--- config.mk ---
export PLATFORM = ihp-sg13g2
export DESIGN_NAME = uart_cmd_parser
export DESIGN_NICKNAME = d
export VERILOG_FILES = /design/src/rtl/uart_cmd_parser.sv
export SDC_FILE = /design/constraint.sdc
export NUM_CORES = 1
export LEC_CHECK = 0
export ABC_AREA = 1
export ABC_CLOCK_PERIOD_IN_PS = 2000
export BUFFER_PORTS_ARGS = -buffer_cell sg13g2_buf_4
export CAP_MARGIN = 5
export CORE_ASPECT_RATIO = 0.9
export CORE_UTILIZATION = 37
export DETAILED_ROUTE_END_ITERATION = 10
export PLACE_DENSITY_LB_ADDON = 0.08
export SYNTH_ARGS = -nofsm -noshare
export SYNTH_HDL_FRONTEND = slang
export SYNTH_SLANG_ARGS = --single-unit
--- constraint.sdc ---
create_clock -name clk -period 2 [get_ports clk]
set_clock_uncertainty 0.1 [all_clocks]
set_input_delay 0.3 -clock clk [delete_from_list [all_inputs] [get_ports clk]]
set_output_delay 0.3 -clock clk [all_outputs]
set_load 0.03 [all_outputs]
--- src/rtl/uart_cmd_parser.sv ---
// uart_cmd_parser: decodes F<a><b>/D<t><u> line commands into pwm_gen settings and answers K/E.
// Define QUERY_CMD_EN to add the "?" command, which streams back the current settings.
module uart_cmd_parser #(
  parameter logic [7:0] ACK_CHAR = 8'h4B,
  parameter logic [7:0] NAK_CHAR = 8'h45
) (
  input  logic       clk,
  input  logic       rst_n,
  input  logic [7:0] rx_data,
  input  logic       rx_valid,
  output logic [7:0] tx_data,
  output logic       tx_valid,
  input  logic       tx_ready,
  output logic [1:0] pow2,
  output logic [1:0] pow5,
  output logic [6:0] duty_cycle,
  output logic       cfg_update,
  output logic       resp_drop
);
`ifdef QUERY_CMD_EN
  typedef enum logic [3:0] {IDLE, F1, F2, F3, D1, D2, D3, ERR, Q1} state_t;
`else
  typedef enum logic [2:0] {IDLE, F1, F2, F3, D1, D2, D3, ERR} state_t;
`endif
  state_t state_q, state_d;
  logic [3:0] dig0_q, dig0_d, dig1_q, dig1_d, digit;
  logic [1:0] pow2_q, pow2_d, pow5_q, pow5_d;
  logic [6:0] duty_q, duty_d;
  logic [7:0] tx_data_q, tx_data_d, resp_byte;
  logic tx_valid_q, tx_valid_d, cfg_update_q, cfg_update_d, resp_drop_q, resp_drop_d;
  logic is_term, is_f, is_d, dig4, dig10, resp_due, tx_busy;
`ifdef QUERY_CMD_EN
  logic [2:0] q_left_q, q_left_d;
  logic [15:0] snap_q, snap_d;
  logic [3:0] dt_q, dt_d, du_q, du_d;
  logic q_start;
`endif
  always_comb begin
    digit = rx_data[3:0];
    is_term = rx_data == 8'h0D || rx_data == 8'h0A;
    is_f = rx_data == 8'h46 || rx_data == 8'h66;
    is_d = rx_data == 8'h44 || rx_data == 8'h64;
    dig4 = rx_data >= 8'h30 && rx_data <= 8'h33;
    dig10 = rx_data >= 8'h30 && rx_data <= 8'h39;
    state_d = state_q;
    dig0_d = dig0_q;
    dig1_d = dig1_q;
    pow2_d = pow2_q;
    pow5_d = pow5_q;
    duty_d = duty_q;
    cfg_update_d = 1'b0;
    resp_drop_d = 1'b0;
    resp_due = 1'b0;
    resp_byte = NAK_CHAR;
    tx_valid_d = tx_valid_q & ~tx_ready;
    tx_data_d = tx_data_q;
    tx_busy = tx_valid_q & ~tx_ready;
`ifdef QUERY_CMD_EN
    q_left_d = q_left_q;
    snap_d = snap_q;
    dt_d = dt_q;
    du_d = du_q;
    q_start = 1'b0;
    // While streaming, each accepted byte is immediately replaced by the next one
    if (tx_valid_q && tx_ready && q_left_q != 3'd0) begin
      tx_valid_d = 1'b1;
      tx_data_d = q_left_q == 3'd1 ? 8'h0A : {4'h3, q_left_q == 3'd4 ? snap_q[11:8] :
                                                   q_left_q == 3'd3 ? snap_q[7:4] : snap_q[3:0]};
      q_left_d = q_left_q - 3'd1;
    end
    tx_busy = tx_busy | (q_left_q != 3'd0);
`endif
    if (rx_valid)
      case (state_q)
        IDLE: begin
          state_d = is_f ? F1 : is_d ? D1 : is_term ? IDLE : ERR;
`ifdef QUERY_CMD_EN
          if (rx_data == 8'h3F) state_d = Q1;
`endif
        end
        F1: begin
          dig0_d = digit;
          state_d = dig4 ? F2 : is_term ? IDLE : ERR;
          resp_due = is_term;
        end
        F2: begin
          dig1_d = digit;
          state_d = dig4 ? F3 : is_term ? IDLE : ERR;
          resp_due = is_term;
        end
        D1: begin
          dig0_d = digit;
          state_d = dig10 ? D2 : is_term ? IDLE : ERR;
          resp_due = is_term;
        end
        D2: begin
          dig1_d = digit;
          state_d = dig10 ? D3 : is_term ? IDLE : ERR;
          resp_due = is_term;
        end
        F3: begin
          state_d = is_term ? IDLE : ERR;
          if (is_term) begin
            pow2_d = dig0_q[1:0];
            pow5_d = dig1_q[1:0];
            cfg_update_d = 1'b1;
            resp_due = 1'b1;
            resp_byte = ACK_CHAR;
          end
        end
        D3: begin
          state_d = is_term ? IDLE : ERR;
          if (is_term) begin
            duty_d = 7'(dig0_q) * 7'd10 + 7'(dig1_q);
`ifdef QUERY_CMD_EN
            dt_d = dig0_q;
            du_d = dig1_q;
`endif
            cfg_update_d = 1'b1;
            resp_due = 1'b1;
            resp_byte = ACK_CHAR;
          end
        end
        ERR: begin
          state_d = is_term ? IDLE : ERR;
          resp_due = is_term;
        end
`ifdef QUERY_CMD_EN
        Q1: begin
          state_d = is_term ? IDLE : ERR;
          q_start = is_term;
        end
`endif
        default: state_d = IDLE;
      endcase
    if (resp_due) begin
      if (tx_busy) resp_drop_d = 1'b1;
      else begin
        tx_valid_d = 1'b1;
        tx_data_d = resp_byte;
      end
    end
`ifdef QUERY_CMD_EN
    if (q_start) begin
      if (tx_busy) resp_drop_d = 1'b1;
      else begin
        tx_valid_d = 1'b1;
        tx_data_d = {6'h0C, pow2_q};
        snap_d = {2'b00, pow2_q, 2'b00, pow5_q, dt_q, du_q};
        q_left_d = 3'd4;
      end
    end
`endif
  end
  always_ff @(posedge clk or negedge rst_n)
    if (!rst_n) begin
      state_q <= IDLE;
      dig0_q <= 4'd0;
      dig1_q <= 4'd0;
      pow2_q <= 2'd0;
      pow5_q <= 2'd0;
      duty_q <= 7'd0;
      tx_data_q <= 8'h00;
      tx_valid_q <= 1'b0;
      cfg_update_q <= 1'b0;
      resp_drop_q <= 1'b0;
`ifdef QUERY_CMD_EN
      q_left_q <= 3'd0;
      snap_q <= 16'd0;
      dt_q <= 4'd0;
      du_q <= 4'd0;
`endif
    end else begin
      state_q <= state_d;
      dig0_q <= dig0_d;
      dig1_q <= dig1_d;
      pow2_q <= pow2_d;
      pow5_q <= pow5_d;
      duty_q <= duty_d;
      tx_data_q <= tx_data_d;
      tx_valid_q <= tx_valid_d;
      cfg_update_q <= cfg_update_d;
      resp_drop_q <= resp_drop_d;
`ifdef QUERY_CMD_EN
      q_left_q <= q_left_d;
      snap_q <= snap_d;
      dt_q <= dt_d;
      du_q <= du_d;
`endif
    end
  assign tx_data = tx_data_q;
  assign tx_valid = tx_valid_q;
  assign pow2 = pow2_q;
  assign pow5 = pow5_q;
  assign duty_cycle = duty_q;
  assign cfg_update = cfg_update_q;
  assign resp_drop = resp_drop_q;
endmodule

== Word level (Yosys, flattened, before mapping) ==
Index checks and enable logic that the tools add are counted.
Storage, ports and cells
  word-level logic and storage cells: 66
  register bits after elaboration: 33
Operators by class
  multiply operators: 1
  mux-type cells: 19
  $add $sub $neg: 1
  reduce and logical (&&, ||, !) cells: 16
  $lt $le $gt $ge: 3
  bitwise operators: 3
  equal/unequal tests: 13
Operators with widths (count)
  $eq 8x7->1 const B: 4
  $mux 3: 7
  $pmux 3 s6: 1
  $eq 8x4->1 const B: 2
  $le 8x6->1 const B: 2
  $eq 3x3->1 const B: 4
  $mux 4: 3
  $ge 8x6->1 const B: 1
  $add 7x4->7: 1
  $mux 1: 7
  $eq 3x2->1 const B: 2
  $mul 4x3->6 const B: 1
  $reduce_and 2->1: 3
  $reduce_and 3->1: 2
  $reduce_or 2->1: 3
  $reduce_or 5->1: 1
  $eq 3x1->1 const B: 1
  $logic_not 3->1: 1
  $logic_or 1x1->1: 3
  $reduce_or 3->1: 1
  $logic_and 1x1->1: 2
  $not 1->1: 2
  $pmux 1 s2: 1
  $and 1x1->1: 1

== Longest topological paths before layout ==
Gate-level depths: netlist (run 1).
  word-level depth: 6
  depth in mapped cells: 10
  gate-level depth less buffers: 10

== Least setup slack after synthesis (run 1) ==
No wires, ideal clock.
  kind: in2reg
  start point: in rx_data[3]
  end point: reg duty_q[3] (netlist: duty_cycle[3])
  data arrival time: 948 ps
  library setup time: 127 ps
  stages on the path: 9
  slack: 825 ps
  cells stage by stage: inv_4 nor2_2 nand3_1 o21ai_1 nand3_1 nor2_2 nand2_2 buf_4 o21ai_1
Between the ends
  cells in the longest elaborated chain, start to end: 3
  elaborated cells between the ends (all ways): 4
  those cells by class: eq/ne (2); reduce/logical (2)
Ends and longest elaborated chain
  start: declaration: line 9  | input logic [7:0] rx_data,
  $eq 8x4->1: line 40  | is_term = rx_data == 8'h0D || rx_data == 8'h0A;
  $logic_or 1x1->1 *: line 40
  $reduce_and 3->1 (no line) *
  end signal: assignment: line 179  | duty_q <= duty_d;
  end: declaration: line 28  | logic [6:0] duty_q, duty_d;
Mark *: on every way between the ends. The rest lies on a longest branch, timed or not.
A chain may end at the register's enable or synchronous reset.

== Final worst setup path (run 1) ==
  start point: in rx_data[3]
  end point: reg duty_q[1] (netlist: duty_cycle[1])
The elaborated chain is that of the path after synthesis.

==> run metrics, run 1 <==
status=finished clean; initial drt markers=54; clock-pin slew on the worst setup and hold paths=0.05 ns; vias in the first global route=1316; Initial DRT Pass Iterations=4; initial antenna violation count=0; total clock sinks=28; Fillers=445; Wirelength per Cell=20.43 µm; largest net degree at the start of global routing=9; DRT Wirelength=4577 µm; CP Data Arrival Time=1.22 ns; worst slew pin tran=0.3867 ns; CTS root buffer=buf_4; H-tree depth=2; Leak=0.2611 µW; worst-path maximum fanout=8; via count=1281; Setup CP Type=in2reg; average footprint of a synthesized cell=14.36 µm²; # IOs=34; worst min path class=in2reg; commonest cells after routing, fill and taps aside=50 x nand2_1, 35 x buf_4, 28 x dfrbpq_1, 25 x o21ai_1, 15 x inv_1; share of the synthesized area in the top cell type=50.00%; max-slew violations=0; postcts setup bufs=0; area leader, netlist=dfrbpq_1; VDD IR max=8.941 mV; GR Overflow Total=0; tapcells inserted=0; first-pass GRT wire length=7668 µm; die width=125.8 µm; final hold violations=0; WP data required=1.97 ns; GRT Total Usage=4.636%; Synth-to-Final Area Change=17.79%; Worst Setup End Kind=flip-flop; # rows=21; Yosys reg bits=28; Synth Warn #=1; worst skew pair latency=0.19 ns; share of cells above drive strength 1=21.43%; Setup TNS Final=0 ns; die area=14680 µm²; number of port buffers=30; pins over their fanout limit=0; total CTS buffers=5; most common cell after layout, fill and taps aside=nand2_1; max cap viols=0; Residual DRC=0; slew margin rel.=84.58%; Post-CTS Resized=0; period utilization=62.63%; Max Fclk=798.3 MHz; ANT nets after route=0; Via density=5.719; post-synthesis sequential area ratio=50.00%; CTS Buffer Depth=2; cts hold-fix bufs=0; Setup-failing EPs final=0; initial core utilization=38.30%; Final min period=1.253 ns; register area=1372 µm²; Yosys cell types=24; Die Y=116.7 µm; area of the multi-input gates=1185 µm²; PD cells=488.2 nW/µm²; Cells after Synth=191; Final Util=45.11%; Layout Nets=238; crit start category=primary input; core box area=7163 µm²; TritonCTS clock tree=built; Post-Syn Area=2743 µm²; antenna cells=0; RSZ-0062 raised after global routing=false; post-DP HPWL=3749 µm; global placement routability congestion=0.5066; synth top area cells=dfrbpq_1 50%, nand2_1 13%, o21ai_1 8.3%
-- per-stage QoR --
step / cell area (µm²) / setup slack, ns / power [µW] / hold slack (ns) / cells
floorplan: 2758 / 0.8249 / 1280 / 0.1679 / 193
global placement: 3159 / 0.5696 / 1388 / 0.1817 / 219
detailed placement: 3159 / 0.5297 / 1390 / 0.1812 / 219
CTS: 3231 / 0.7357 / 1590 / 0.1831 / 224
global route: 3231 / 0.6049 / 1672 / 0.1847 / 224
finish: 3231 / 0.7473 / 1577 / 0.1911 / 224
-- final timing paths --
path	start	slack, ns	cells past startpoint	to
max	rx_data[3]	0.75	10	duty_cycle[1]
min	rx_valid	0.19	3	resp_drop
max reg2reg	state_q[2]	0.75	7	dig1_q[2]
min reg2reg	dig1_q[0]	0.19	2	dig1_q[0]
max in group asynchronous	rst_n	1.12	3	cfg_update
min in group asynchronous	rst_n	0.22	1	dig0_q[2]
-- logic make-up (layout without fill, tap and decap cells) --
logic type	count (synthesis)	in the layout	synth area share [%]
other cells	1	3	0.2646
buf+inv	27	58	6.548
flops	28	28	50.00
xor+xnor	8	8	4.233
simple gates	97	97	29.03
compound gates	30	30	9.921
-- power by group --
part	switching, µW	internal (µW)	total [µW]
Sequential	71.5	893	965
Clock	108	92.4	200
Combinational	229	183	413
-- worst max-delay path, stage by stage --
cell     delay (ns)
buf_4          0.07
inv_4          0.04
nor2_2         0.06
nand3_1        0.07
o21ai_1        0.06
nand3_1        0.11
nor2_2         0.11
nand2_2        0.13
buf_1          0.16
o21ai_1        0.11
-- flip-flops by register name, indices dropped and copies added (netlist names) --
register,count
duty_cycle,7
resp_drop,1
tx_valid,1
cfg_update,1
pow5,2
dig0_q,4
dig1_q,4
state_q,3
pow2,2
tx_data,3
-- final cells by class --
cell class / count / share of cell area [%]
clock buffers: 5 / 2.246
inverters: 19 / 3.537
repair buffers: 34 / 14.43
multi-input cells: 135 / 36.66
tie cells: 3 / 0.6738
flip-flops and latches: 28 / 42.45
-- Yosys cell counts, drive strengths merged --
master / number
tielo: 1
nand3b: 1
nand3: 13
nand2: 52
inv: 19
nor2: 16
xor2: 2
nand2b: 7
and2: 1
buf: 8
xnor2: 6
dfrbpq: 28
nor2b: 1
and3: 1
nor3: 4
o21ai: 25
nand4: 1
a21oi: 5
-- layer usage --
metal | track usage [%] | up-vias | wire, µm
Metal2 | 11.26 | 550 | 2350
Metal5 | 0 | - | 7
Metal4 | 0.1283 | 2 | 125
Metal1 | - | 695 | -
Metal3 | 7.591 | 34 | 2094
(Power assumes the default switching activity.)
==> inputs of run 2 (changes only) <==
Settings changed: ABC_CLOCK_PERIOD_IN_PS 2000 to 1050.
Clock period 2 ns to 1.05 ns, I/O delays scaled along.
==> run metrics, run 2 (same netlist as run 1, synthesis figures left out) <==
max cap viols=0 (unchanged); CP Data Arrival Time=1.01 ns (-0.21 ns); most common cell after layout, fill and taps aside=nand2_1; initial antenna violation count=0 (unchanged); CTS root buffer=buf_4; final worst slack=0.02315 ns (-0.7242 ns); worst slack, placed=-0.2296 ns (-0.7593 ns); Post-DP Area=3446 µm² (+9.1%); final hold violations=0 (unchanged); WHS Endpoint=resp_drop; Final min period=1.027 ns; share of cells above drive strength 1=25.77% (+4.3 points); Worst R2R End=duty_cycle[6]; largest net degree at the start of global routing=9 (unchanged); flop-to-flop setup slack=0.02 ns (-0.72 ns); area of the multi-input gates=1223 µm² (+3.2%); reg2reg path depth=7 (unchanged); Initial DRT Pass Iterations=4 (unchanged); H-tree depth=2 (unchanged); worst slew pin tran=0.1991 ns (-0.1876 ns); core box area=7163 µm² (unchanged); Final Power=3188 µW (+100%); Via density=5.265 (-7.9%); hold path depth=3 (unchanged); worst hold start=rx_valid; # rows=21 (unchanged); Max Fclk=973.9 MHz; tapcells inserted=0 (unchanged); initial drt markers=70 (+30%); WP data required=1.03 ns (-0.94 ns); Layout Nets=274 (+15%); Worst R2R Start=dig0_q[1]; worst min path class=in2reg; global placement routability congestion=0.5212 (+2.9%); Residual DRC=0 (unchanged); status=finished clean; antenna cells=0 (unchanged); Wirelength per Cell=18.89 µm (-7.5%); total clock sinks=28 (unchanged); Final Cell Area=3603 µm² (+12%); Worst Setup End Kind=flip-flop; initial core utilization=38.30% (unchanged); first-pass GRT wire length=8352 µm (+8.9%); DRT Wirelength=4912 µm (+7.3%); Fillers=459 (+3.1%); # IOs=34 (unchanged); Largest register FFs=7 (unchanged); slew margin rel.=92.06% (+7.5 points); VDD IR max=9.138 mV (+2.2%); number of port buffers=30 (unchanged); commonest cells after routing, fill and taps aside=45 x nand2_1, 37 x buf_4, 32 x buf_1, 25 x o21ai_1, 25 x dfrbpq_1; Setup-failing EPs final=0 (unchanged); worst-path maximum fanout=5 (-3); GR Overflow Total=0 (unchanged); Synth-to-Final Area Change=31.35%; via count=1369 (+6.9%); Setup TNS Final=0 ns (unchanged); CTS Buffer Depth=2 (unchanged); register area=1377 µm² (+0.40%); vias in the first global route=1446 (+9.9%); max-slew violations=0 (unchanged); ANT nets after route=0 (unchanged); TritonCTS clock tree=built; worst skew pair latency=0.19 ns (about the same); Final Util=50.30% (+5.2 points); RSZ-0062 raised after global routing=true; pins over their fanout limit=0 (unchanged); PD cells=884.8 nW/µm² (+81%); GRT Total Usage=5.012% (+0.38 points); cts hold-fix bufs=0 (unchanged); die width=125.8 µm (unchanged); crit start category=flip-flop; post-DP HPWL=4087 µm (+9.0%); total CTS buffers=5 (unchanged); Setup CP Type=reg2reg; clock-pin slew on the worst setup and hold paths=0.05 ns (about the same); crit path from=dig0_q[1]; Leak=0.2367 µW (-9.3%); die area=14680 µm² (unchanged); period utilization=97.80%; Die Y=116.7 µm (unchanged)
## run 2: worst max-delay path, cell delays in order (launching register included)
cell,delay [ns]
dfrbpq_2,0.22
xnor2_1,0.11
xor2_1,0.18
nand3_1,0.12
nand2_1,0.06
nand2_1,0.05
nand3_1,0.04
nand2_1,0.04
## run 2: repair_timing
item,CTS,global route
setup buffers,0,2
endpoints found under the setup margin,4,18
pin swaps,2,10
gates resized for setup,3,14
endpoints found under the hold margin,0,0
## run 2: worst max path at each step
stage	to	depth (start not counted)
2_1_floorplan	duty_cycle[6]	9
3_3_place_gp	state_q[0]	10
3_5_place_dp	state_q[0]	10
4_1_cts	duty_cycle[6]	7
5_1_grt	duty_cycle[6]	9
6_report	duty_cycle[6]	7
## run 2: metrics by stage
stage	cells	hold slack, ns
final	260	0.04900
after global routing	260	0.04685
after CTS	258	0.04343
after detailed placement	253	0.1854
after global placement	253	0.1807
after floorplan	193	0.1545
## run 2: cell type report
class	instances	area share, %
Clock buffer	5	2.014
Sequential cell	28	38.22
Multi-Input combinational cell	135	33.94
Tie cell	3	0.6042
Inverter	19	3.172
Timing Repair Buffer	70	22.05
## run 2: power breakdown
part	switching, µW	internal (µW)
clock	202	176
combinational	522	473
sequential	104	1710
total	829	2360
## run 2: layer usage
layer | wire length [µm] | GRT usage [%]
Metal3 | 2070 | 7.275
Metal2 | 2763 | 13.53
Metal4 | 78 | 0
Metal5 | 0 | 0
==> inputs of run 3 (changes only) <==
Settings changed: MAX_ROUTING_LAYER set to Metal4, PLACE_DENSITY set to 0.71, PLACE_DENSITY_LB_ADDON 0.08 to not set.
==> run metrics, run 3 (same netlist as run 1, synthesis figures left out) <==
Wirelength per Cell=18.10 µm (-4.2%); cell with the largest stage delay on the worst path=dfrbpq_2; GRT Total Usage=6.408% (+1.4 points); DRT Wirelength=4705 µm (-4.2%); TritonCTS clock tree=built; CTS Buffer Depth=2 (unchanged); worst min path class=in2reg; post-DP HPWL=3789 µm (-7.3%); slowest cell delay on critical path=0.21 ns (about the same); WL Metal3=2171 µm (+4.9%); pins over their fanout limit=0 (unchanged); DR WL Metal4=53 µm (-32%); Crit path top cell by count=xnor2_1; WL Metal2=2480 µm (-10%); worst slack, placed=-0.1524 ns (+0.07723 ns); WP data required=1.02 ns (about the same); worst slew pin tran=0.2137 ns (+0.01450 ns); Setup-failing EPs final=1 (+1); first-pass GRT wire length=7704 µm (-7.8%); Residual DRC=0 (unchanged); period utilization=101.8% (+4.0 points); Max Fclk=935.2 MHz (-4.0%); status=complete, but fails checks; final hold violations=0 (unchanged); Final Cell Area=3620 µm² (+0.45%); die area=14680 µm² (unchanged); initial antenna violation count=0 (unchanged); crit start category=flip-flop; # rows=21 (unchanged); Setup TNS Final=-0.01928 ns (-0.01928 ns); initial core utilization=38.30% (unchanged); Final Power=3197 µW (+0.29%); failing checks=negative setup slack; RSZ-0062 raised after global routing=true; ANT nets after route=0 (unchanged); Initial DRT Pass Iterations=4 (unchanged); GR Overflow Total=0 (unchanged); Layout Nets=274 (unchanged); CP Data Arrival Time=1.04 ns (+0.03 ns); top sig layer=Metal4; slew margin rel.=91.48% (-0.58 points); Synth-to-Final Area Change=31.94%; total CTS buffers=5 (unchanged); Largest register FFs=7 (unchanged); via count=1360 (-0.66%); global placement routability congestion=0.6264 (+20%); commonest cells after routing, fill and taps aside=44 x nand2_1, 35 x buf_4, 34 x buf_1, 25 x o21ai_1, 24 x dfrbpq_1; final worst slack=-0.01928 ns (-0.04243 ns); worst-path maximum fanout=5 (unchanged); VDD IR max=4.971 mV (-46%); die width=125.8 µm (unchanged); H-tree depth=2 (unchanged); max-slew violations=0 (unchanged); Leak=0.2421 µW (+2.3%); # IOs=34 (unchanged); worst skew pair latency=0.19 ns (about the same); tapcells inserted=0 (unchanged); max cap viols=0 (unchanged); largest net degree at the start of global routing=9 (unchanged); Setup CP Type=reg2reg; Final min period=1.069 ns (+0.04243 ns); antenna cells=0 (unchanged); vias in the first global route=1390 (-3.9%); most common cell after layout, fill and taps aside=nand2_1; total clock sinks=28 (unchanged); Die Y=116.7 µm (unchanged); number of port buffers=30 (unchanged); CTS root buffer=buf_4; initial drt markers=62 (-11%); Worst Setup End Kind=flip-flop; Via density=5.231 (-0.66%); PD cells=883.3 nW/µm² (-0.16%); core box area=7163 µm² (unchanged); share of cells above drive strength 1=25.38% (-0.38 points); CP Cell Sequence=xnor2_1 -> xor2_1 -> buf_1 -> nand2_1 -> xnor2_1 -> o21ai_1; Fillers=430 (-6.3%); clock-pin slew on the worst setup and hold paths=0.05 ns (about the same); Post-DP Area=3409 µm² (-1.1%)
run 3: changes by cell type in the layout (fill, tap and decap cells not counted), moves of 2 or more:
cell	before	now
buf_1	32	34
nor2_2	6	4
buf_4	37	35
nor2_1	10	12
run 3: through the flow:
stage / cells / hold slack [ns] / utilization (%)
2_1_floorplan: 193 / 0.1545 / -
3_3_place_gp: 249 / 0.1824 / 47.59
3_5_place_dp: 249 / 0.1836 / 47.59
4_1_cts: 254 / 0.04066 / 48.66
5_1_grt: 260 / 0.04248 / 50.53
6_report: 260 / 0.05057 / 50.53
run 3: cell type report:
type / count / area (µm²) / area share, %
Sequential cell: 28 / 1379 / 38.10
Multi-Input combinational cell: 135 / 1221 / 33.73
Timing Repair Buffer: 70 / 802.0 / 22.16
Inverter: 19 / 123.4 / 3.409
Clock buffer: 5 / 72.58 / 2.005
Tie cell: 3 / 21.77 / 0.6015
run 3: metal layers:
| layer | vias up | track usage [%] |
|---|---|---|
| Metal1 | 768 | - |
| Metal2 | 581 | 11.03 |
| Metal3 | 11 | 7.762 |
| Metal4 | 0 | 0 |
| Metal5 | - | - |
run 3: power breakdown:
group	switching [µW]	total [µW]	internal, µW
Sequential	111	1830	1720
Clock	200	376	176
Combinational	518	995	477
Total	829	3200	2370
run 3: worst paths after layout:
kind	end	start	slack, ns	cells past startpoint
worst max-delay path	duty_cycle[5]	dig0_q[1]	-0.02	6
worst min-delay path	resp_drop	rx_valid	0.05	3
min in group asynchronous	dig0_q[2]	rst_n	0.08	1
worst min register to register	duty_cycle[1]	duty_cycle[1]	0.19	2
worst max register to register	duty_cycle[5]	dig0_q[1]	-0.02	6
max in group asynchronous	duty_cycle[4]	rst_n	0.49	2
run 3: critical path, delay by kind of cell, from the launching register on:
kind                   cells  cell delay (ns)
AO/OA/AOI/OAI              1             0.07
buffers and inverters      1             0.10
flip-flops                 1             0.21
XOR/XNOR                   3             0.40
AND/OR/NAND/NOR            1             0.06
run 3: timing repair:
| item | 4_1_cts | 5_1_grt |
|---|---|---|
| setup buffers | 0 | 6 |
| hold buffers | 0 | 0 |
| pin swaps | 2 | 17 |
| resized for setup | 2 | 16 |
| setup endpoints to repair | 1 | 19 |
